### src/rtl/z80_bus_pkg.sv
// Shared types for the z80 external-bus bridge: FSM states, transaction kinds,
// the open-bus default byte and the strobe decoder used to start a transaction.
// Combinational helpers only; no latency, no backpressure.
package z80_bus_pkg;

    typedef enum logic [2:0] {
        ST_IDLE,
        ST_MEM_ACC,
        ST_IO_ACC,
        ST_INTA,
        ST_HOLD
    } bridge_state_t;

    typedef enum logic [1:0] {
        BK_MEM,
        BK_IO,
        BK_INTA
    } bus_kind_t;

    typedef struct packed {
        logic      hit;
        bus_kind_t kind;
    } start_dec_t;

    localparam logic [7:0] OPEN_BUS_DEFAULT = 8'hFF;

    // Priority decode of the core strobes: INTA beats a memory cycle, which
    // beats an I/O cycle. An INTA cycle drives M1_L and IORQ_L low together,
    // so I/O is only taken with M1_L high.
    function automatic start_dec_t decode_start(
        input logic mreq_l,
        input logic iorq_l,
        input logic rd_l,
        input logic wr_l,
        input logic m1_l
    );
        start_dec_t d;
        d.hit  = 1'b0;
        d.kind = BK_MEM;
        if (!m1_l && !iorq_l) begin
            d.hit  = 1'b1;
            d.kind = BK_INTA;
        end else if (!mreq_l && (!rd_l || !wr_l)) begin
            d.hit  = 1'b1;
            d.kind = BK_MEM;
        end else if (!iorq_l && m1_l && (!rd_l || !wr_l)) begin
            d.hit  = 1'b1;
            d.kind = BK_IO;
        end
        return d;
    endfunction

endpackage

### src/rtl/z80_wait_timer.sv
// Cycle counter bounding how long the bridge waits for a fabric ack.
// Latency: count updates one cycle after clear/load/inc; expired is combinational on the count.
// Backpressure: none; the counter saturates at TIMEOUT_CYC instead of wrapping.
//
// Ports: clk, rst_L (sync, active low), clear (highest priority), load/load_val,
//        inc, expired (count == TIMEOUT_CYC-1).
module z80_wait_timer #(
    parameter  int TIMEOUT_CYC = 255,
    localparam int CW          = $clog2(TIMEOUT_CYC + 1)
) (
    input  logic          clk,
    input  logic          rst_L,
    input  logic          clear,
    input  logic          load,
    input  logic [CW-1:0] load_val,
    input  logic          inc,
    output logic          expired
);

    localparam logic [CW-1:0] LAST_CNT = CW'(TIMEOUT_CYC - 1);
    localparam logic [CW-1:0] MAX_CNT  = CW'(TIMEOUT_CYC);

    logic [CW-1:0] cnt;

    always_ff @(posedge clk) begin
        if (!rst_L || clear) begin
            cnt <= '0;
        end else if (load) begin
            cnt <= load_val;
        end else if (inc && (cnt != MAX_CNT)) begin
            cnt <= cnt + 1'b1;
        end
    end

    assign expired = (cnt == LAST_CNT);

endmodule

### src/rtl/z80_bus_bridge.sv
// Bridges z80 bus strobes to req/ack memory and I/O fabrics and services INTA cycles.
// Latency: start cycle + >=1 req cycle; ack (or timeout) in a req cycle moves to HOLD next edge.
// Backpressure: WAIT_L stalls the core combinationally from the detection cycle until HOLD.
//
// Ports: clk, rst_L (sync, active low); core side addr_bus, cpu_wdata, cpu_rdata,
//        MREQ_L/IORQ_L/RD_L/WR_L/M1_L strobes, WAIT_L; memory fabric mem_req/we/addr/
//        wdata/rdata/ack; I/O fabric io_req/we/addr/wdata/rdata/ack; int_vec/int_ack
//        for interrupt acknowledge; bus_err pulses when an access times out.
module z80_bus_bridge
    import z80_bus_pkg::*;
#(
    parameter int         TIMEOUT_CYC = 255,
    parameter logic [7:0] OPEN_BUS    = OPEN_BUS_DEFAULT
) (
    input  logic        clk,
    input  logic        rst_L,
    input  logic [15:0] addr_bus,
    input  logic [7:0]  cpu_wdata,
    output logic [7:0]  cpu_rdata,
    input  logic        MREQ_L,
    input  logic        IORQ_L,
    input  logic        RD_L,
    input  logic        WR_L,
    input  logic        M1_L,
    output logic        WAIT_L,
    output logic        mem_req,
    output logic        mem_we,
    output logic [15:0] mem_addr,
    output logic [7:0]  mem_wdata,
    input  logic [7:0]  mem_rdata,
    input  logic        mem_ack,
    output logic        io_req,
    output logic        io_we,
    output logic [7:0]  io_addr,
    output logic [7:0]  io_wdata,
    input  logic [7:0]  io_rdata,
    input  logic        io_ack,
    input  logic [7:0]  int_vec,
    output logic        int_ack,
    output logic        bus_err
);

    localparam int CW = $clog2(TIMEOUT_CYC + 1);

    bridge_state_t state;
    start_dec_t    dec;
    logic          start;
    logic          in_acc;
    logic          expired;
    logic          cyc_we;

    assign dec    = decode_start(MREQ_L, IORQ_L, RD_L, WR_L, M1_L);
    // No new transaction is decoded while reset is asserted, so the core is
    // never stalled by a cycle that the coming reset edge would discard.
    assign start  = (state == ST_IDLE) && dec.hit && rst_L;
    assign in_acc = (state == ST_MEM_ACC) || (state == ST_IO_ACC);
    // RD_L and WR_L both low is treated as a read.
    assign cyc_we = !WR_L && RD_L;

    // Combinational so the core sees the stall in the same cycle the strobes appear.
    assign WAIT_L = ~(start || in_acc || (state == ST_INTA));

    z80_wait_timer #(
        .TIMEOUT_CYC (TIMEOUT_CYC)
    ) u_wait_timer (
        .clk      (clk),
        .rst_L    (rst_L),
        .clear    (start),
        .load     (1'b0),
        .load_val ({CW{1'b0}}),
        .inc      (in_acc),
        .expired  (expired)
    );

    // Reqs are only ever high in their own *_ACC state, so checking the state
    // alone honours an ack only while the matching req is up.
    always_ff @(posedge clk) begin
        if (!rst_L) begin
            state     <= ST_IDLE;
            cpu_rdata <= OPEN_BUS;
            mem_req   <= 1'b0;
            mem_we    <= 1'b0;
            mem_addr  <= '0;
            mem_wdata <= '0;
            io_req    <= 1'b0;
            io_we     <= 1'b0;
            io_addr   <= '0;
            io_wdata  <= '0;
            int_ack   <= 1'b0;
            bus_err   <= 1'b0;
        end else begin
            int_ack <= 1'b0;
            bus_err <= 1'b0;
            case (state)
                ST_IDLE: begin
                    if (start) begin
                        case (dec.kind)
                            BK_INTA: begin
                                // int_ack is high for the single INTA cycle;
                                // the vector is taken on the edge ending it.
                                int_ack <= 1'b1;
                                state   <= ST_INTA;
                            end
                            BK_MEM: begin
                                mem_req   <= 1'b1;
                                mem_we    <= cyc_we;
                                mem_addr  <= addr_bus;
                                mem_wdata <= cpu_wdata;
                                state     <= ST_MEM_ACC;
                            end
                            BK_IO: begin
                                io_req   <= 1'b1;
                                io_we    <= cyc_we;
                                io_addr  <= addr_bus[7:0];
                                io_wdata <= cpu_wdata;
                                state    <= ST_IO_ACC;
                            end
                            default: state <= ST_IDLE;
                        endcase
                    end
                end
                ST_MEM_ACC: begin
                    // Ack wins over a timeout landing in the same cycle.
                    if (mem_ack) begin
                        cpu_rdata <= mem_we ? OPEN_BUS : mem_rdata;
                        mem_req   <= 1'b0;
                        state     <= ST_HOLD;
                    end else if (expired) begin
                        cpu_rdata <= OPEN_BUS;
                        mem_req   <= 1'b0;
                        bus_err   <= 1'b1;
                        state     <= ST_HOLD;
                    end
                end
                ST_IO_ACC: begin
                    if (io_ack) begin
                        cpu_rdata <= io_we ? OPEN_BUS : io_rdata;
                        io_req    <= 1'b0;
                        state     <= ST_HOLD;
                    end else if (expired) begin
                        cpu_rdata <= OPEN_BUS;
                        io_req    <= 1'b0;
                        bus_err   <= 1'b1;
                        state     <= ST_HOLD;
                    end
                end
                ST_INTA: begin
                    cpu_rdata <= int_vec;
                    state     <= ST_HOLD;
                end
                ST_HOLD: begin
                    // Waiting for the core to end its cycle; a strobe still
                    // held here must not start a second transaction.
                    if (MREQ_L && IORQ_L) begin
                        cpu_rdata <= OPEN_BUS;
                        state     <= ST_IDLE;
                    end
                end
                default: state <= ST_IDLE;
            endcase
        end
    end

endmodule

### config.mk
export PLATFORM = asap7
export DESIGN_NAME = z80_bus_bridge
export DESIGN_NICKNAME = d
export VERILOG_FILES = /design/src/rtl/z80_bus_pkg.sv /design/src/rtl/z80_wait_timer.sv /design/src/rtl/z80_bus_bridge.sv
export SDC_FILE = /design/constraint.sdc
export NUM_CORES = 1
export LEC_CHECK = 0
export BUFFER_PORTS_ARGS = -buffer_cell BUFx4_ASAP7_75t_R
export CORE_AREA = 1 1 14.1 11.7
export CORNER = TC
export DETAILED_ROUTE_END_ITERATION = 8
export DIE_AREA = 0 0 15.1 12.7
export HOLD_SLACK_MARGIN = 12.0
export PLACE_DENSITY = 0.59
export SLEW_MARGIN = 25
export SYNTH_ARGS = -nofsm -noshare
export SYNTH_HDL_FRONTEND = slang
export SYNTH_SLANG_ARGS = --single-unit
### constraint.sdc
# times in ps, capacitances in fF
create_clock -name clk -period 310 [get_ports clk]
set_clock_uncertainty 5 [all_clocks]
set_input_delay 93 -clock clk [delete_from_list [all_inputs] [get_ports clk]]
set_output_delay 93 -clock clk [all_outputs]
set_load 1 [all_outputs]
# Word-level counts from Yosys, hierarchy flattened
# Cells that the tools add are included.
word_totals:
  regBits: 65
  in_bits: 57
  out_inout_bits: 55
  word_cells: 92
classes:
  n_addsub: 1
  n_eq_ne: 14
  muxes: 31
  bitwise: 1
  n_reduce_logical: 32
ops:
  columns: ["op", "count"]
  rows:
  - ["8-bit 2-to-1 mux", 6]
  - ["8-bit one-hot mux with 4 select lines", 1]
  - ["3-bit 2-to-1 mux", 8]
  - ["3-bit one-hot mux with 5 select lines", 1]
  - ["1-bit 2-to-1 mux", 11]
  - ["1-bit logical AND", 9]
  - ["3-bit AND reduction", 3]
  - ["8-bit by 1-bit adder with 8-bit output, second input constant", 1]
  - ["8-bit equality test, second input constant", 1]
  - ["8-bit != test, second input constant", 1]
  - ["4-bit AND reduction", 2]
  - ["3-bit by 2-bit equality test with 1-bit output, second input constant", 2]
  - ["1-bit logical NOT", 6]
  - ["3-bit != test, second input constant", 2]
  - ["1-bit one-hot mux with 2 select lines", 3]
  - ["2-bit one-hot mux with 3 select lines", 1]
  - ["1-bit logical OR", 5]
  - ["2-bit by 1-bit != test with 1-bit output, second input constant", 2]
  - ["2-bit != test, second input constant", 2]
  - ["2-bit AND reduction", 2]
  - ["2-bit nonzero test", 2]
  - ["4-bit nonzero test", 1]
  - ["3-bit by 1-bit equality test with 1-bit output, second input constant", 1]
  - ["3-bit equality test, second input constant", 1]
  - ["5 further kinds", 5]

# Longest topological paths before layout
# Gate-level depths: netlist of the first run.
logic_depth:
  ltp_word: 11
  ltp_mapped: 7
  depth_no_buf: 5

# Hierarchy
# From an unflattened synthesis of the first run, not the netlist that was laid out.
unflattened:
  cells_unflattened: 418
  hier_area_um2: 49.397
by_module_without_submodules:
  columns: ["module", "instances", "cells_per_inst", "area_each_um2", "seq_area_each_um2"]
  rows:
  - ["z80_bus_bridge", 1, 356, 41.743, 16.621]
  - ["z80_wait_timer", 1, 62, 7.654, 2.333]

# Worst setup path after synthesis of the first run
# Ideal clock, no wire load.
synth_path:
  path_kind: "input to output"
  start: "in rst_L"
  end: "out WAIT_L"
  arrival_time_ps: 224.9
  slack_ps: -12.9
  stages: 5
  n_path_buf: 2
  cell_sequence: "BUFx3 > INVx1 > AOI21x1 > BUFx2 > OAI21x1"
synth_between:
  elab_chain_cells: 4
synth_rtl:
  columns: ["element", "line_no", "source"]
  rows:
  - ["start, declared", "z80_bus_bridge.sv:16", "input logic rst_L,"]
  - ["1-bit logical AND", "z80_bus_bridge.sv:55", "assign start = (state == ST_IDLE) && dec.hit && rst_L;"]
  - ["1-bit logical OR (2 in series)", "z80_bus_bridge.sv:61", "assign WAIT_L = ~(start || in_acc || (state == ST_INTA));"]
  - ["1-bit NOT", "z80_bus_bridge.sv:61", null]
  - ["end, declared", "z80_bus_bridge.sv:25", "output logic WAIT_L,"]
# No other way between the ends.

# Worst setup path in the final report of the first run
layout_path:
  start: "in WR_L"
  end: "out WAIT_L"
layout_between:
  elab_chain_cells: 11
  word_cells_on_any_way: 12
  classes_between: "3 x mux; 1 x bitwise; 8 x reduce/logical"
layout_rtl:
  columns: ["element", "line_no", "source"]
  rows:
  - ["start, declared", "z80_bus_bridge.sv:23", "input logic WR_L,"]
  - ["1-bit logical NOT (*)", "z80_bus_pkg.sv:43, z80_bus_pkg.sv:46", null]
  - ["1-bit logical OR (*)", "z80_bus_pkg.sv:43, z80_bus_pkg.sv:46", null]
  - ["1-bit logical AND", "z80_bus_pkg.sv:46", "end else if (!iorq_l && m1_l && (!rd_l || !wr_l)) begin"]
  - ["3-bit 2-to-1 mux", "z80_bus_pkg.sv:46", null]
  - ["3-bit 2-to-1 mux (*)", "z80_bus_pkg.sv:43", "end else if (!mreq_l && (!rd_l || !wr_l)) begin"]
  - ["3-bit 2-to-1 mux (*)", "z80_bus_pkg.sv:40", "if (!m1_l && !iorq_l) begin"]
  - ["1-bit logical AND (*) (2 in series)", "z80_bus_bridge.sv:55", null]
  - ["1-bit logical OR (*) (2 in series)", "z80_bus_bridge.sv:61", null]
  - ["1-bit NOT (*)", "z80_bus_bridge.sv:61", null]
# Every way passes the cells marked *; elsewhere a longest branch is shown, timed or not.

==> results of run 1 <==
worst paths after layout:
path                               startpoint                          endpoint  slack, ps  cells past startpoint
max                                      WR_L                            WAIT_L          4                      5
min                              addr_bus[15]         mem_addr[15]$_SDFFE_PN0P_         51                      2
max reg2reg             state[1]$_SDFFE_PN0P_           io_addr[6]$_SDFFE_PN0P_         26                      7
min reg2reg  u_wait_timer.cnt[7]$_SDFFE_PP0P_  u_wait_timer.cnt[7]$_SDFFE_PP0P_         56                      1
metal layers:
layer / vias up / share of wire, % / track usage, %
M6: 0 / 0 / 0
M1: 1571 / - / -
M7: - / 0 / 0
M3: 244 / 44 / 13.5
M4: 77 / 9.5 / 3.04
M2: 2034 / 41 / 17.3
M5: 0 / 5.5 / 3.09
critical path, cell delays in order:
cell and delay [ps]:
BUFx4 25, AO21x2 29, AOI21x1 17, OAI21x1 14
BUFx4 28
sequential cells by signal (all words and copies together) (netlist names):
register / count
mem_req: 1
io_we: 1
io_wdata: 8
mem_we: 1
mem_addr: 16
cpu_rdata: 8
state: 3
u_wait_timer.cnt: 8
mem_wdata: 8
io_req: 1
int_ack: 1
bus_err: 1
io_addr: 8
cell usage after synthesis (all sizes together), types with 2 or more instances:
| cell type | instances |
|---|---|
| INV | 76 |
| OR2 | 7 |
| OA211 | 34 |
| NAND2 | 15 |
| OA31 | 2 |
| AND2 | 7 |
| OAI21 | 19 |
| BUF | 23 |
| OR3 | 7 |
| AND3 | 33 |
| AOI211 | 3 |
| AO221 | 3 |
| AO32 | 6 |
| AND5 | 4 |
| AO21 | 54 |
| NOR2 | 10 |
| AOI21 | 3 |
| OR4 | 2 |
| DFFHQN | 65 |
| OA21 | 3 |
| AND4 | 6 |
power by group through the flow:
| stage | combinational [uW] | clock [uW] | sequential (uW) |
|---|---|---|---|
| 2_1_floorplan | 143 | 0 | 311 |
| 3_3_place_gp | 215 | 0 | 315 |
| 3_5_place_dp | 216 | 0 | 315 |
| 4_1_cts | 223 | 201 | 301 |
| 5_1_grt | 235 | 209 | 303 |
| 6_report | 223 | 198 | 301 |
layout by cell type (no fill, tap or decap), types with 3 or more instances in the layout:
master,count
AND3x1,33
OA211x2,34
NAND2x1,13
BUFx4,120
BUFx3,20
AO21x1,53
AND4x1,4
OR2x2,4
AND5x1,4
BUFx6f,5
AOI211x1,3
INVx2,4
INVx1,72
AOI21x1,3
AND2x2,6
DFFHQNx1,64
OAI21x1,19
OR3x1,7
INVx3,3
AO32x1,6
NOR2x1,10
OA21x2,3
metrics by stage:
stage	power, uW	setup WS [ps]
after detailed placement	531	-4.15
after CTS	725	0.538
final	722	4.22
after floorplan	454	6.36
after global routing	746	0.0323
after global placement	530	-1.43
what timing repair did:
| action | 4_1_cts | 5_1_grt |
|---|---|---|
| pin swaps | 0 | 2 |
| setup buffers | 2 | 2 |
| gates resized for setup | 3 | 5 |
| setup endpoints to repair | 1 | 1 |
| hold endpoints to repair | 0 | 0 |
layout make-up:
cell class              count  area (sq um)  area share, %
repair buffers            136          13.8           21.8
inverters                  76          3.38           5.34
clock inverters             5         0.423          0.667
flip-flops and latches     65          19.0           29.9
well taps                  78          2.27           3.59
multi-input cells         223          23.1           36.4
clock buffers              11          1.47           2.32
cells by family (layout without fill, tap and decap cells):
logic type / Yosys count / in the layout / synth area share, %
and+or+nand+nor: 93 / 93 / 18.6
xor gates and xnor gates: 2 / 2 / 0.710
buffers and inverters: 99 / 228 / 11.2
AOI/OAI and AO/OA: 128 / 128 / 29.4
DFF: 65 / 65 / 40.1
==> qor.csv, run 1 <==
stage,metric,value,unit
worst_setup_path,cp_data_arrival_time,208,ps
drt,drc_errors,0,
power,p_leak,0.0658,uW
power,switchingPower,217,uW
synthesis,yosysTopAreaCellShare,40.1,%
drt,firstDrtPassIters,4,
worst_setup_path,worstSetupEndpointType,output port,
drt,post_drt_wl_per_cell,1.95,um
drt,first_iter_violations,146,
power,pwr-share-seq,41.7,%
synthesis,netlist_instances,387,
floorplan,fp.coreArea,138,sq um
layout,diodes,0,
power,p_clk_share,27.4,%
floorplan,boundaryPins,112,
sta,whs,51.4,ps
layout,layout.nets,568,
sta,fmax,3270,MHz
synthesis,yosys_warnings,1,
synthesis,synthArstFlopShare,0,%
drt,num_vias,3926,
clock_tree,clk_path_buf_depth,2,
layout,final_area,63.4,sq um
drt,drt-m2-wl,476,um
synthesis,yosys_most_used_dff,DFFHQNx1,
worst_setup_path,path_class,in2out,
synthesis,synth_area_leaders,"DFFHQNx1, AO21x1, OA211x2",
min_path,min_path_type,in2reg,
drt,m3_length,506,um
grt,track_usage,7.49,%
layout,n_fill_cell,698,
clock_tree,holdBufCountCts,0,
synthesis,yosysSeqAreaShare,40.1,%
floorplan,die_x,15.1,um
sta,setup_viol,0,
worst_setup_path,required,212,ps
grt,grt.overflow.total,0,
layout,final-instance-count-excl-fill,594,
drt,wl,1160,um
placed_design,dp_hpwl,876,um
placed_design,port_buffers,111,
layout,drive_above_1_share,42.1,%
clock_tree,clk_latency,63,ps
worst_setup_path,critPathMaxFanout,3,
worst_setup_path,start_kind,input pin,
grt,grt_pass1_wl,1820,um
synthesis,syn_area,47.2,sq um
clock_tree,cts.sinks,65,
floorplan,die_area,192,sq um
status,status,"finished, final reports clean",
clock_tree,cts-htree-levels,3,
synthesis,synth_area_leader_cell,DFFHQNx1,
drt,vias_per_cell,6.61,
power,vdd_ir_drop_max,3.15,mV
sta,final-max-slew-violation-count,0,
sta,hold_viol,0,
power,switching_share,30.1,%
layout,postLayoutCoreUtil,46.1,%
floorplan,rows,39,
power,combPwrFrac,30.9,%
sta,min_period,306,ps
clock_tree,clockRootBuffer,BUFx4,
placed_design,placed_area,61.0,sq um
synthesis,synth.distinct_cells,35,
grt,grt_max_degree,45,
drt,dr_wl_m4,110,um
floorplan,start_util,34.3,%
sta,rsz0062_at_grt,no,
clock_tree,clkSlewWorstSetupHoldPaths,23,ps
placed_design,place_congestion,0.535,
sta,tns,0,ps
placed_design,numPlacedInstances,574,
flow_run,drv_cap,0,
sta,maxSlewHeadroom,65.9,%
clock_tree,tritoncts,done,
power,p_per_area,11400,nW/um^2
sta,finalCritPeriodShare,98.6,%
sta,worstMarginPinSlew,109,ps
layout,area.growth.synth_to_final,34.2,%
synthesis,syn_area_per_cell,0.122,sq um
synthesis,ys_ff_latch,65,
clock_tree,cts_made_buffers,9,
synthesis,syn-num-nets,444,
drt,drtAntennaViolNets,0,
power,intPower,505,uW
floorplan,die_y,12.7,um
grt,grt_pass1_vias,3805,
No activity file was read; power rests on OpenSTA's default activity.
==> run 2: changes to the inputs <==
--- a/config.mk
+++ b/config.mk
@@ -11,6 +11,7 @@
 export DETAILED_ROUTE_END_ITERATION = 8
 export DIE_AREA = 0 0 15.1 12.7
 export HOLD_SLACK_MARGIN = 12.0
+export MAX_ROUTING_LAYER = M5
 export PLACE_DENSITY = 0.59
 export SLEW_MARGIN = 25
 export SYNTH_ARGS = -nofsm -noshare
==> qor.csv, run 2 (synthesized netlist as in run 1, its figures left out) <==
stage,metric,value,unit
min_path,whs_path_depth,2,
clock_tree,clk_latency,63,ps
floorplan,boundaryPins,112,
floorplan,die_x,15.1,um
status,status,"finished, final reports clean",
clock_tree,cts-htree-levels,3,
layout,drive_above_1_share,41.7,%
drt,post_drt_wl_per_cell,1.97,um
grt,grt_pass1_vias,3690,
drt,drtAntennaViolNets,0,
worst_setup_path,cp-startpoint,WR_L,
sta,worstMarginPinSlew,109,ps
floorplan,die_y,12.7,um
layout,postLayoutCoreUtil,46.4,%
worst_setup_path,regToRegStartpoint,state[1]$_SDFFE_PN0P_,
flow_run,drv_cap,0,
clock_tree,tritoncts,done,
worst_setup_path,r2r_cells,6,
min_path,hold_path_end,mem_addr[15]$_SDFFE_PN0P_,
floorplan,rows,39,
placed_design,port_buffers,111,
power,p_leak,0.0667,uW
worst_setup_path,path_buf_inv,2,
placed_design,dp_hpwl,894,um
worst_setup_path,path_cells,"BUFx4, AO21x2, AOI21x1, OAI21x1, BUFx4f",
grt,grt_max_degree,45,
worst_setup_path,r2r_setup_slack,37,ps
floorplan,die_area,192,sq um
layout,largest_reg_flops,16,
worst_setup_path,required,212,ps
drt,wl,1170,um
worst_setup_path,path_class,in2out,
layout,layout_common_cells,"BUFx4, INVx1, DFFHQNx1",
worst_setup_path,cp_slowest_cell,AO21x2,
grt,m3_usage,13.6,%
worst_setup_path,start_kind,input pin,
layout,layout.nets,567,
sta,min_period,302,ps
worst_setup_path,timing.rr.end,u_wait_timer.cnt[7]$_SDFFE_PP0P_,
layout,top_register,mem_addr,
worst_setup_path,worstSetupEndpointType,output port,
sta,final-max-slew-violation-count,0,
drt,firstDrtPassIters,4,
drt,vias_per_cell,6.71,
grt,track_usage,9.85,%
sta,setup_viol,0,
clock_tree,clockRootBuffer,BUFx4,
clock_tree,cts.sinks,65,
clock_tree,cts_made_buffers,9,
sta,hold_viol,0,
grt,top_usage_layer,M2,
min_path,min_path_type,in2reg,
drt,first_iter_violations,113,
sta,rsz0062_at_grt,no,
grt,grt_use_m2,18.1,%
layout,diodes,0,
placed_design,place_congestion,0.585,
sta,finalCritPeriodShare,97.4,%
clock_tree,clkSlewWorstSetupHoldPaths,23,ps
layout,final_common_cell,BUFx4,
grt,grt.overflow.total,0,
worst_setup_path,cp_top_family,compound AO/OA/AOI/OAI gates,
power,p_per_area,12200,nW/um^2
sta,fmax,3310,MHz
sta,maxSlewHeadroom,66.1,%
drt,drc_errors,0,
floorplan,fp.coreArea,138,sq um
floorplan,start_util,34.3,%
grt,use_m4,2.98,%
clock_tree,clk_path_buf_depth,2,
worst_setup_path,cp_data_arrival_time,204,ps
worst_setup_path,crit_path_max_incr_delay,30,ps
clock_tree,holdBufCountCts,0,
power,power,781,uW
drt,num_vias,3978,
min_path,hold_start,addr_bus[15],
worst_setup_path,critPathMaxFanout,3,
layout,area.growth.synth_to_final,35.3,%
grt,grt_pass1_wl,1830,um
power,vdd_ir_drop_max,3.25,mV
==> run 2: worst max-delay path by stage <==
stage / end / slack [ps] / cells past startpoint
finish: WAIT_L / 8 / 5
global route: WAIT_L / 4 / 5
CTS: WAIT_L / 1 / 5
detailed placement: io_wdata[0]$_SDFFE_PN0P_ / -5 / 7
global placement: io_addr[7]$_SDFFE_PN0P_ / -0.4 / 7
floorplan: WAIT_L / 6 / 5
==> run 2: layout make-up <==
class                           count  area, sq um
Multi-Input combinational cell    223         23.1
Fill cell                         725         73.7
Inverter                           76         3.35
Sequential cell                    65         19.0
Tap cell                           78         2.27
Clock buffer                       13         2.35
Clock inverter                      3        0.248
Timing Repair Buffer              135         13.6
==> run 2: metal layers <==
| metal | vias up | wire length (um) |
|---|---|---|
| M7 | - | 0 |
| M6 | 0 | 0 |
| M5 | 0 | 52 |
| M4 | 79 | 99 |
| M3 | 241 | 521 |
| M2 | 2090 | 497 |
| M1 | 1568 | - |
==> run 2: worst register-to-register path, delay by kind of cell, from the launching register on <==
family	cells	stage delay, ps
and+or+nand+nor	3	117
buffers and inverters	1	30
xor gates and xnor gates	1	27
AOI/OAI and AO/OA	1	18
DFF	1	62
==> run 2: power by group <==
group          internal, uW  total (uW)  switching (uW)  leakage [uW]
clock network           158         256            97.4       0.00364
registers               287         302            14.4        0.0144
logic                   120         223             103        0.0486
total                   566         781             215        0.0667
==> run 2: stage by stage <==
step                setup WS [ps]  area, sq um  hold slack [ps]  TNS, ps  cells
floorplan                    6.36         47.3             50.1        0    387
global placement           -0.359         61.0             56.0    -2.17    575
detailed placement          -4.77         61.0             55.0    -73.1    575
CTS                          1.45         63.9             49.6        0    593
global route                 3.52         63.9             46.6        0    593
finish                       8.08         63.9             51.6        0    593
==> run 2: timing repair <==
item                                    in CTS  in global routing
gates resized for setup                      4                  2
pin swaps                                    0                  3
setup buffers                                2                  0
endpoints found under the setup margin       1                  1
==> run 3: changes to the inputs <==
--- a/config.mk
+++ b/config.mk
@@ -8,11 +8,11 @@
 export BUFFER_PORTS_ARGS = -buffer_cell BUFx4_ASAP7_75t_R
 export CORE_AREA = 1 1 14.1 11.7
 export CORNER = TC
+export CTS_BUF_LIST = BUFx4_ASAP7_75t_R
 export DETAILED_ROUTE_END_ITERATION = 8
 export DIE_AREA = 0 0 15.1 12.7
 export HOLD_SLACK_MARGIN = 12.0
-export MAX_ROUTING_LAYER = M5
-export PLACE_DENSITY = 0.59
+export PLACE_DENSITY = 0.57
 export SLEW_MARGIN = 25
 export SYNTH_ARGS = -nofsm -noshare
 export SYNTH_HDL_FRONTEND = slang
==> constraint.sdc (replaced) <==
# times in ps, capacitances in fF
create_clock -name clk -period 325 [get_ports clk]
set_clock_uncertainty 5 [all_clocks]
set_input_delay 97.5 -clock clk [delete_from_list [all_inputs] [get_ports clk]]
set_output_delay 97.5 -clock clk [all_outputs]
set_load 1 [all_outputs]
==> qor.csv, run 3 (synthesized netlist as in run 1, its figures left out) <==
stage,metric,value,unit
status,status,"finished, final reports clean",
clock_tree,tritoncts,done,
sta,setup_viol,0,
placed_design,place_congestion,0.548,
layout,top_register,mem_addr,
floorplan,rows,39,
layout,area.growth.synth_to_final,31.7,%
sta,tns,0,ps
placed_design,port_buffers,111,
floorplan,die_x,15.1,um
placed_design,pre_cts_slack,-22.3,ps
drt,num_vias,3887,
drt,vias_per_cell,6.63,
floorplan,boundaryPins,112,
layout,diodes,0,
clock_tree,clk_latency,64,ps
drt,drtAntennaViolNets,0,
sta,finalCritPeriodShare,98.7,%
drt,post_drt_wl_per_cell,1.98,um
layout,final-instance-count-excl-fill,586,
layout,drive_above_1_share,40.7,%
worst_setup_path,r2r_cells,5,
sta,setup_slack,4.13,ps
min_path,min_path_type,reg2reg,
worst_setup_path,worstSetupEndpointType,output port,
sta,hold_viol,0,
grt,grt_max_degree,53,
min_path,whs_path_depth,1,
layout,largest_reg_flops,16,
drt,wl,1160,um
layout,final_common_cell,BUFx4,
power,power,656,uW
sta,maxSlewHeadroom,65.4,%
grt,grt_pass1_wl,1810,um
power,p_per_area,10500,nW/um^2
sta,min_period,321,ps
worst_setup_path,cp_data_arrival_time,218,ps
worst_setup_path,start_kind,input pin,
clock_tree,clkSlewWorstSetupHoldPaths,23,ps
clock_tree,cts-htree-levels,3,
layout,layout_common_cells,"BUFx4, INVx1, DFFHQNx1",
worst_setup_path,path_class,in2out,
sta,whs,52.8,ps
power,vdd_ir_drop_max,2.76,mV
floorplan,die_y,12.7,um
worst_setup_path,critPathMaxFanout,3,
sta,final-max-slew-violation-count,0,
placed_design,dp_hpwl,864,um
drt,drc_errors,0,
grt,track_usage,7.45,%
drt,first_iter_violations,75,
power,p_leak,0.0635,uW
flow_run,drv_cap,0,
worst_setup_path,required,223,ps
clock_tree,clk_path_buf_depth,2,
sta,fmax,3120,MHz
floorplan,fp.coreArea,138,sq um
sta,worstMarginPinSlew,111,ps
layout,layout.nets,560,
clock_tree,cts.sinks,65,
floorplan,start_util,34.3,%
clock_tree,cts_made_buffers,9,
clock_tree,holdBufCountCts,0,
placed_design,numPlacedInstances,566,
grt,grt_pass1_vias,3740,
floorplan,die_area,192,sq um
drt,firstDrtPassIters,6,
grt,grt.overflow.total,0,
clock_tree,clockRootBuffer,BUFx4,
[run 3: cell types whose count changed in the layout (fill, tap and decap cells not counted)]
cell	change
BUFx6f	+1
AO21x1	+1
INVx4	+1
INVx2	+2
BUFx24	-3
AO21x2	-1
INVx6	+1
BUFx3	-7
BUFx4f	-3
BUFx4	+1
[run 3: metal layers]
layer	vias up	global-route usage, %	routed length, um
M7	-	0	0
M4	82	3.15	106
M2	1997	16.5	459
M1	1555	-	-
M5	0	3.24	66
M3	253	13.9	529
M6	0	0	0
[run 3: repair_timing]
action | 4_1_cts | 5_1_grt
gates resized for setup | 3 | 0
endpoints found under the setup margin | 1 | 1
pin swaps | 0 | 2
setup buffers | 1 | 3
[run 3: final timing paths]
path                               startpoint                          endpoint  slack (ps)
max                                      RD_L                            WAIT_L           4
max reg2reg             state[0]$_SDFFE_PN0P_           io_addr[7]$_SDFFE_PN0P_          18
min          u_wait_timer.cnt[7]$_SDFFE_PP0P_  u_wait_timer.cnt[7]$_SDFFE_PP0P_          53
min reg2reg  u_wait_timer.cnt[7]$_SDFFE_PP0P_  u_wait_timer.cnt[7]$_SDFFE_PP0P_          53
[run 3: area by class of cell]
cell class                      instances  area, sq um
Fill cell                             730         75.4
Multi-Input combinational cell        223         23.0
Sequential cell                        65         19.0
Timing Repair Buffer                  128         13.0
Inverter                               76         3.35
Tap cell                               78         2.27
Clock buffer                            9        0.919
Clock inverter                          7        0.569
[run 3: critical path, cell delays in order]
cell and delay (ps):
BUFx4 24, NAND2x1 20, OAI21x1 14, AOI21x1 19, OAI21x1 13, BUFx4 31
[run 3: power breakdown]
part | internal [uW] | leakage (uW) | switching, uW
registers | 274 | 0.0144 | 16.1
clock network | 59.3 | 0.00171 | 96.7
logic | 114 | 0.0473 | 95.7
[run 3: per-stage QoR]
stage | instance area, sq um | utilization, %
floorplan | 47.3 | -
global placement | 60.3 | 43.8
detailed placement | 60.3 | 43.8
CTS | 61.9 | 45.0
global route | 62.2 | 45.2
finish | 62.2 | 45.2
